### config.mk
export PLATFORM = ihp-sg13g2
export DESIGN_NAME = alu_arbiter
export DESIGN_NICKNAME = d
export VERILOG_FILES = /design/src/rtl/alu_pkg.sv /design/src/rtl/alu.sv /design/src/rtl/alu_arbiter.sv
export SDC_FILE = /design/constraint.sdc
export NUM_CORES = 1
export LEC_CHECK = 0
export ABC_AREA = 1
export ABC_CLOCK_PERIOD_IN_PS = 7000
export BUFFER_PORTS_ARGS = -buffer_cell sg13g2_buf_4
export CELL_PAD_IN_SITES_DETAIL_PLACEMENT = 0
export CELL_PAD_IN_SITES_GLOBAL_PLACEMENT = 1
export CORE_UTILIZATION = 30
export DETAILED_ROUTE_END_ITERATION = 8
export PLACE_DENSITY = 0.64
export SLEW_MARGIN = 20
export SYNTH_ARGS = -nofsm -noshare
export SYNTH_HDL_FRONTEND = slang
export SYNTH_HIERARCHICAL = 1
export SYNTH_SLANG_ARGS = --single-unit
### constraint.sdc
create_clock -name clk -period 7 [get_ports clk]
set_input_delay 1.4 -clock clk [delete_from_list [all_inputs] [get_ports clk]]
set_output_delay 1.4 -clock clk [all_outputs]
set_load 0.03 [all_outputs]
### src/rtl/alu_pkg.sv
// Shared definitions for the ALU and its two-requester arbiter.
package alu_pkg;

    localparam logic [3:0] ALU_AND = 4'd0;
    localparam logic [3:0] ALU_OR  = 4'd1;
    localparam logic [3:0] ALU_ADD = 4'd2;
    localparam logic [3:0] ALU_SUB = 4'd6;
    localparam logic [3:0] ALU_NOR = 4'd12;

    typedef enum logic [1:0] {
        IDLE = 2'd0,
        EXEC = 2'd1,
        HOLD = 2'd2
    } state_e;

    typedef logic req_idx_t;

endpackage

### src/rtl/alu.sv
// Combinational ALU: AND/OR/ADD/SUB/NOR with Zero flag; undefined controls yield 0.
module alu
    import alu_pkg::*;
#(
    parameter int unsigned WIDTH = 32
) (
    input  logic [3:0]       ctrl,
    input  logic [WIDTH-1:0] a,
    input  logic [WIDTH-1:0] b,
    output logic [WIDTH-1:0] result,
    output logic             zero
);

    always_comb begin
        result = '0;
        case (ctrl)
            ALU_AND: result = a & b;
            ALU_OR:  result = a | b;
            ALU_ADD: result = a + b;
            ALU_SUB: result = a + (~b + 1'b1);
            ALU_NOR: result = ~(a | b);
            default: result = '0;
        endcase
    end

    assign zero = (result == '0);

endmodule

### src/rtl/alu_arbiter.sv
// Round-robin sharing of one ALU between two valid/ready requesters; one result slot
// is held until the owning requester accepts it.
module alu_arbiter
    import alu_pkg::*;
#(
    parameter int unsigned WIDTH = 32,
    parameter int unsigned NREQ  = 2
) (
    input  logic                  clk,
    input  logic                  rst,
    input  logic [NREQ-1:0]       req_valid,
    output logic [NREQ-1:0]       req_ready,
    input  logic [NREQ*4-1:0]     req_ctrl,
    input  logic [NREQ*WIDTH-1:0] req_a,
    input  logic [NREQ*WIDTH-1:0] req_b,
    output logic [NREQ-1:0]       rsp_valid,
    input  logic [NREQ-1:0]       rsp_ready,
    output logic [WIDTH-1:0]      rsp_result,
    output logic                  rsp_zero,
    output logic                  busy
);

    state_e           state_q, state_d;
    req_idx_t         ptr_q, ptr_d;
    req_idx_t         gnt_q, gnt_d;
    req_idx_t         gnt_idx;
    logic [3:0]       ctrl_q, ctrl_d;
    logic [WIDTH-1:0] a_q, a_d, b_q, b_d;
    logic [WIDTH-1:0] result_q, result_d;
    logic             zero_q, zero_d;
    logic [WIDTH-1:0] alu_result;
    logic             alu_zero;

    alu #(
        .WIDTH (WIDTH)
    ) u_alu (
        .ctrl   (ctrl_q),
        .a      (a_q),
        .b      (b_q),
        .result (alu_result),
        .zero   (alu_zero)
    );

    // Pointer only breaks ties; a lone valid requester always wins.
    always_comb begin
        if (req_valid[0] && req_valid[1]) begin
            gnt_idx = ptr_q;
        end else if (req_valid[1]) begin
            gnt_idx = 1'b1;
        end else begin
            gnt_idx = 1'b0;
        end
    end

    always_comb begin
        state_d   = state_q;
        ptr_d     = ptr_q;
        gnt_d     = gnt_q;
        ctrl_d    = ctrl_q;
        a_d       = a_q;
        b_d       = b_q;
        result_d  = result_q;
        zero_d    = zero_q;
        req_ready = '0;
        rsp_valid = '0;
        unique case (state_q)
            IDLE: begin
                if (!rst && (req_valid != '0)) begin
                    req_ready[gnt_idx] = 1'b1;
                    gnt_d   = gnt_idx;
                    ptr_d   = ~gnt_idx;
                    ctrl_d  = gnt_idx ? req_ctrl[7:4] : req_ctrl[3:0];
                    a_d     = gnt_idx ? req_a[WIDTH +: WIDTH] : req_a[0 +: WIDTH];
                    b_d     = gnt_idx ? req_b[WIDTH +: WIDTH] : req_b[0 +: WIDTH];
                    state_d = EXEC;
                end
            end
            EXEC: begin
                result_d = alu_result;
                zero_d   = alu_zero;
                state_d  = HOLD;
            end
            HOLD: begin
                rsp_valid[gnt_q] = 1'b1;
                if (rsp_ready[gnt_q]) begin
                    state_d = IDLE;
                end
            end
            default: state_d = IDLE;
        endcase
    end

    always_ff @(posedge clk) begin
        if (rst) begin
            state_q  <= IDLE;
            ptr_q    <= 1'b0;
            gnt_q    <= 1'b0;
            ctrl_q   <= '0;
            a_q      <= '0;
            b_q      <= '0;
            result_q <= '0;
            zero_q   <= 1'b0;
        end else begin
            state_q  <= state_d;
            ptr_q    <= ptr_d;
            gnt_q    <= gnt_d;
            ctrl_q   <= ctrl_d;
            a_q      <= a_d;
            b_q      <= b_d;
            result_q <= result_d;
            zero_q   <= zero_d;
        end
    end

    assign rsp_result = result_q;
    assign rsp_zero   = zero_q;
    assign busy       = (state_q != IDLE);

endmodule
==> impl_metrics.py, run 1 <==
metrics = {
    "finish": {
        "final_nets": 1883,
        "final_common_cell": "nand2_1",
        "diodes": 0,
        "drive_above_1_share_pct": 23.1,
        "final_cells": 1746,
        "syn2layout_area_growth_pct": 20.8,
        "final_cell_mix": "nand2_1 (334), buf_4 (179), inv_1 (147)",
    },
    "timing": {
        "drv_fanout": 1,
        "rsz0062_at_grt": "false",
        "drv_slew": 0,
        "fin_crit_ns": 3.65,
        "clock_skew_ns": 0.00561,
        "max_freq_ghz": 0.274,
        "hold_viol_final": 0,
        "max-slew-margin-rel_pct": 80.1,
        "min_period_over_period_pct": 52.1,
        "setup_tns_ns": 0,
        "setup_viol": 0,
        "tightest_slew_ns": 0.498,
    },
    "clock_network": {
        "clkSinkCount": 105,
        "holdBufCountCts": 0,
        "cts-resized-gates": 0,
        "cts_buffers": 17,
        "cts.clk_slew.worst_paths_ns": 0.03,
        "htreeDepth": 4,
        "cts_setup_buffers": 0,
        "cts_tree": "built",
        "clk_latency_ns": 0.30,
        "clock_path_buffers": 2,
        "cts_root_buf": "buf_8",
    },
    "floorplanning": {
        "core_area_um2": 55900,
        "die_w_um": 274,
        "die_y_um": 274,
        "taps": 0,
        "rows": 62,
        "io_pins": 180,
        "die-area_um2": 75100,
        "start_util_pct": 30.7,
    },
    "critical_path": {
        "crit_path_end_kind": "output pin",
        "required_ns": 5.60,
        "cp-startpoint": "req_valid[1]",
        "r2r_end": "rsp_zero",
        "rr_startpoint": "a_q[1]",
        "critPathKind": "in -> out",
        "critPathArrivalTime_ns": 2.25,
        "r2r.worst_path.cells": 36,
        "startpoint_type": "input pin",
        "r2r_slack_ns": 3.46,
        "crit_fanout": 8,
        "cp-endpoint": "req_ready[1]",
    },
    "synth": {
        "yosysSeqAreaShare_pct": 30.0,
        "ys_types": 35,
        "synthFlopType": "dfrbpq_1",
        "ys_warn_count": 4,
        "synth_seq_cells": 105,
        "avgSynthCellArea_um2": 12.1,
        "mappedNetlistArea_um2": 17100,
        "syn_inst": 1413,
    },
    "hold_path": {
        "hp-class": "reg -> reg",
    },
    "placed_design": {
        "io_buffers": 179,
        "dpl.hpwl_mm": 36.0,
        "dp.cells": 1722,
        "place_congestion": 0.542,
    },
    "power": {
        "power_switching_uw": 482,
        "comb_power_share_pct": 23.4,
        "power_leakage_nw": 2280,
        "p_int_mw": 1.39,
        "peakVddDrop_mv": 2.70,
        "p_seq_share_pct": 47.9,
        "clkPwrFrac_pct": 28.7,
        "switching_share_pct": 25.8,
        "p_per_area_nw_per_um2": 90.3,
    },
    "outcome": {
        "status": "finished with violations",
        "failed_checks": "fanout limit",
    },
    "drt": {
        "ant_nets": 0,
        "via_per_inst": 5.38,
        "drc": 0,
        "dr.pass1.iters": 4,
        "vias": 9394,
        "wl_mm": 42.5,
        "drt_iter0_markers": 377,
        "wl_per_cell_um": 24.4,
    },
    "grt": {
        "antenna_found_initial": 0,
        "grt_start_max_net_pins": 17,
        "grt_pass1_wl_mm": 66.7,
        "grt_use_total_pct": 7.53,
        "gr-total-overflow": 0,
        "grt_pass1_vias": 10255,
    },
    "run": {
        "cap_violations": 0,
    },
}
[Yosys cell counts (4+ instances only)]
library cell,instances,area (µm²)
nand2_1,334,2420
a21oi_1,122,1110
buf_2,15,136
xnor2_1,14,203
nand2b_1,35,318
inv_1,140,762
nor2_2,11,120
a22oi_1,16,174
buf_1,21,152
buf_8,21,495
a21oi_2,48,697
nand3_1,130,1180
buf_4,6,87.1
nand2b_2,7,102
nor3_1,5,45.4
nand4_1,5,54.4
nand2_2,132,1440
dfrbpq_1,105,5140
o21ai_1,77,699
buf_16,9,408
a221oi_1,10,145
nor2b_1,21,191
nor3_2,4,65.3
nor2_1,108,784
[kinds of logic (layout without fill, tap and decap cells)]
family | Yosys count | count (layout) | share of synthesized area [%]
and+or+nand+nor | 802 | 802 | 39.9
AOI/OAI and AO/OA | 276 | 276 | 16.7
buffers and inverters | 214 | 443 | 12.1
DFF | 105 | 105 | 30.0
xor gates and xnor gates | 15 | 15 | 1.27
other | 1 | 105 | 0.0423
[per-layer routing]
layer / track usage (%) / vias to the layer above / wire length, µm
Metal1: - / 5178 / -
Metal2: 16.4 / 4132 / 20100
Metal3: 13.9 / 84 / 21700
Metal4: 0.0680 / 0 / 718
Metal5: 0 / - / 0
[state kept, by name, summed over array words and instances, names as in the netlist]
name	count
b_q	32
a_q	32
gnt_q	1
rsp_result	32
rsp_zero	1
ptr_q	1
ctrl_q	4
state_q	2
[metrics by stage]
stage	worst slack (ns)	instance area [µm²]	total power, mW	hold slack, ns	util (%)
6_report	3.35	20700	1.87	0.289	37.1
5_1_grt	2.93	20700	1.97	0.303	37.1
4_1_cts	3.32	20700	1.89	0.294	37.1
3_5_place_dp	3.33	19900	1.35	0.283	35.7
3_3_place_gp	3.39	19900	1.34	0.280	35.7
2_1_floorplan	3.62	17900	1.22	0.293	-
[worst min path at each step]
stage | start | end | slack [ns] | cells after the start
detailed placement | rsp_result[22] | rsp_result[22] | 0.28 | 2
floorplan | a_q[31] | a_q[31] | 0.29 | 2
global placement | rsp_result[17] | rsp_result[17] | 0.28 | 2
finish | rsp_result[22] | rsp_result[22] | 0.29 | 2
global route | rsp_result[19] | rsp_result[19] | 0.30 | 2
CTS | rsp_result[22] | rsp_result[22] | 0.29 | 2
[power groups by stage]
| stage | logic (mW) | clock network, mW | registers (mW) |
|---|---|---|---|
| after floorplan | 0.309 | 0 | 0.912 |
| after global placement | 0.440 | 0 | 0.904 |
| after detailed placement | 0.441 | 0 | 0.905 |
| after CTS | 0.443 | 0.552 | 0.898 |
| after global routing | 0.495 | 0.573 | 0.902 |
| final | 0.437 | 0.537 | 0.897 |
[area by class of cell]
type	instances	area [µm²]
multi-input cells	1093	9910
fillers	3778	35200
inverters	142	804
clock inverters	7	38.1
tie cells	105	762
repair buffers	277	3310
flip-flops and latches	105	5140
clock buffers	17	749
[worst max-delay path, stage by stage]
cell    delay [ns]
buf_4         0.07
nor2_2        0.04
nor3_2        0.16
buf_1         0.31
inv_16        0.06
nor2_2        0.08
buf_4         0.13
Note: power is estimated with default switching activity, not from simulation.
==> run 2, diff against run 1 <==
Settings changed: ABC_CLOCK_PERIOD_IN_PS 7000 to 3100, PLACE_DENSITY 0.64 to 0.66.
Clock period 7 ns to 3.1 ns, I/O delays scaled along.
==> run 2 against run 1 <==
The run ends with fanout limit, setup timing unresolved; worst hold slack barely moved; count of clock-buffer cells in the layout unchanged; global-route usage grew 0.13 points; routed wire length rose by 2.8%; critical endpoint is now rsp_zero; final cell count is 11% higher; sequential power is 130% higher; core utilization grew 2.8 points; critical path type is now reg -> reg.
==> impl_metrics.py, run 2 (synthesis results as in run 1) <==
metrics = {
    "drt": {
        "vias": 10072,
        "metal2_length_mm": 20.3,
        "wl_per_cell_um": 22.7,
        "wl_metal4_um": 717,
        "ant_nets": 0,
        "via_per_inst": 5.22,
        "wl_mm": 43.7,
        "top_layer": "Metal4",
        "drt_iter0_markers": 390,
        "drc": 0,
        "dr_wl_metal3_mm": 22.7,
        "dr.pass1.iters": 4,
    },
    "placed_design": {
        "io_buffers": 179,
        "place_congestion": 0.550,
        "place_ws_ns": -0.215,
        "dpl.hpwl_mm": 36.5,
    },
    "critical_path": {
        "crit_top_cell": "nand2_2",
        "crit_path_end_kind": "register",
        "critPathArrivalTime_ns": 3.44,
        "crit_fanout": 4,
        "r2r.worst_path.cells": 36,
        "startpoint_type": "register",
        "r2r_end": "rsp_zero",
        "critPathKind": "reg -> reg",
        "worst_path_largest_cell_delay_ns": 0.20,
        "slowest_stage": "dfrbpq_2",
        "critPathBufInv": 0,
        "cp-startpoint": "a_q[1]",
        "required_ns": 3.28,
        "critical-path-top-delay-family": "simple AND/OR/NAND/NOR gates",
        "rr_startpoint": "a_q[1]",
        "r2r_slack_ns": -0.16,
        "cp.depth": 36,
    },
    "clock_network": {
        "clkSinkCount": 105,
        "cts.clk_slew.worst_paths_ns": 0.03,
        "clock_path_buffers": 2,
        "cts_tree": "built",
        "cts_root_buf": "buf_8",
        "clk_latency_ns": 0.31,
        "htreeDepth": 4,
        "cts_buffers": 17,
    },
    "timing": {
        "drv_slew": 0,
        "hold_ws_ns": 0.288,
        "setup_slack_ns": -0.163,
        "min_period_over_period_pct": 105,
        "fin_crit_ns": 3.26,
        "max_freq_ghz": 0.306,
        "drv_fanout": 1,
        "max-slew-margin-rel_pct": 83.2,
        "rsz0062_at_grt": "true",
        "tightest_slew_ns": 0.421,
        "clock_skew_ns": 0.0165,
        "setup_viol": 4,
        "hold_viol_final": 0,
    },
    "finish": {
        "filler_cell_count": 3797,
        "syn2layout_area_growth_pct": 29.8,
        "drive_above_1_share_pct": 23.6,
        "final_nets": 2067,
        "diodes": 0,
        "regArea_um2": 5150,
        "fin_util_pct": 39.8,
        "final_cell_mix": "nand2_1 (314), buf_1 (271), buf_4 (180)",
        "multi_input_area_um2": 10100,
        "final_common_cell": "nand2_1",
    },
    "power": {
        "p_seq_share_pct": 46.5,
        "p_int_mw": 3.21,
        "p_per_area_nw_per_um2": 196,
        "clkPwrFrac_pct": 27.9,
        "switching_share_pct": 26.2,
        "power_switching_mw": 1.14,
        "comb_power_share_pct": 25.7,
        "peakVddDrop_mv": 4.73,
        "power_leakage_nw": 2190,
    },
    "hold_path": {
        "hold_depth": 2,
        "holdPathEnd": "rsp_result[31]",
        "hold_start": "rsp_result[31]",
        "hp-class": "reg -> reg",
    },
    "grt": {
        "grt_pass1_vias": 11000,
        "gr-total-overflow": 0,
        "grt_pass1_wl_mm": 68.6,
        "grt_start_max_net_pins": 17,
        "grt_use_total_pct": 7.66,
        "antenna_found_initial": 0,
    },
    "outcome": {
        "failed_checks": "fanout limit, setup timing",
        "status": "finished with violations",
    },
    "floorplanning": {
        "die_y_um": 274,
        "core_area_um2": 55900,
        "rows": 62,
        "die_w_um": 274,
        "io_pins": 180,
        "start_util_pct": 30.7,
        "die-area_um2": 75100,
        "taps": 0,
    },
    "run": {
        "cap_violations": 0,
    },
}
[run 2: changes by cell type in the layout (fill, tap and decap cells not counted), moves of 5 or more]
cell,delta
buf_2,+9
a21oi_2,+5
nor2_1,-5
nand2_2,+20
nor2_2,+5
buf_1,+173
a21oi_1,-5
nor2b_2,+5
nor2b_1,-5
nand2_1,-20
[run 2: cell type report]
type,instances,share of cell area [%]
multi-input cells,1093,45.3
repair buffers,461,21.0
inverters,142,3.62
tie cells,105,3.42
clock buffers,17,3.37
flip-flops and latches,105,23.1
clock inverters,7,0.171
[run 2: worst max path at each step]
stage	end	slack, ns
after floorplan	rsp_zero	0.08
final	rsp_zero	-0.16
after CTS	rsp_zero	-0.1
after detailed placement	rsp_zero	-0.22
after global placement	rsp_zero	-0.13
after global routing	rsp_zero	-0.51
[run 2: what timing repair did]
item / in CTS / in global routing
pin swaps: 13 / 29
setup endpoints to repair: 7 / 11
gates resized for setup: 25 / 23
hold endpoints to repair: 0 / 0
hold buffers: 0 / 0
cloned: 0 / 0
setup buffers: 44 / 20
[run 2: layer usage]
layer	track usage (%)	up-vias
Metal5	0	-
Metal3	14.7	111
Metal4	0	0
Metal2	16.0	4405
Metal1	-	5556
[run 2: power by group through the flow]
stage / registers (mW) / logic, mW / clock network (mW)
5_1_grt: 2.04 / 1.25 / 1.30
3_5_place_dp: 2.04 / 1.06 / 0
2_1_floorplan: 2.06 / 0.697 / 0
6_report: 2.02 / 1.12 / 1.21
3_3_place_gp: 2.04 / 1.05 / 0
4_1_cts: 2.03 / 1.11 / 1.25
[run 2: worst reg2reg max path, delay by kind of cell, from the launching register on]
kind                      cells  stage delay [ns]
AOI/OAI and AO/OA            10             1.06
xor gates and xnor gates      1             0.15
DFF                           1             0.20
and+or+nand+nor              25             1.72
[run 2: metrics by stage]
stage	setup TNS, ns	cell area (µm²)	power, mW	instances
floorplan	0	17900	2.76	1517
global placement	-0.432	20900	3.09	1858
detailed placement	-0.809	20900	3.10	1858
CTS	-0.231	22200	4.38	1926
global route	-2.75	22300	4.59	1930
finish	-0.418	22300	4.36	1930
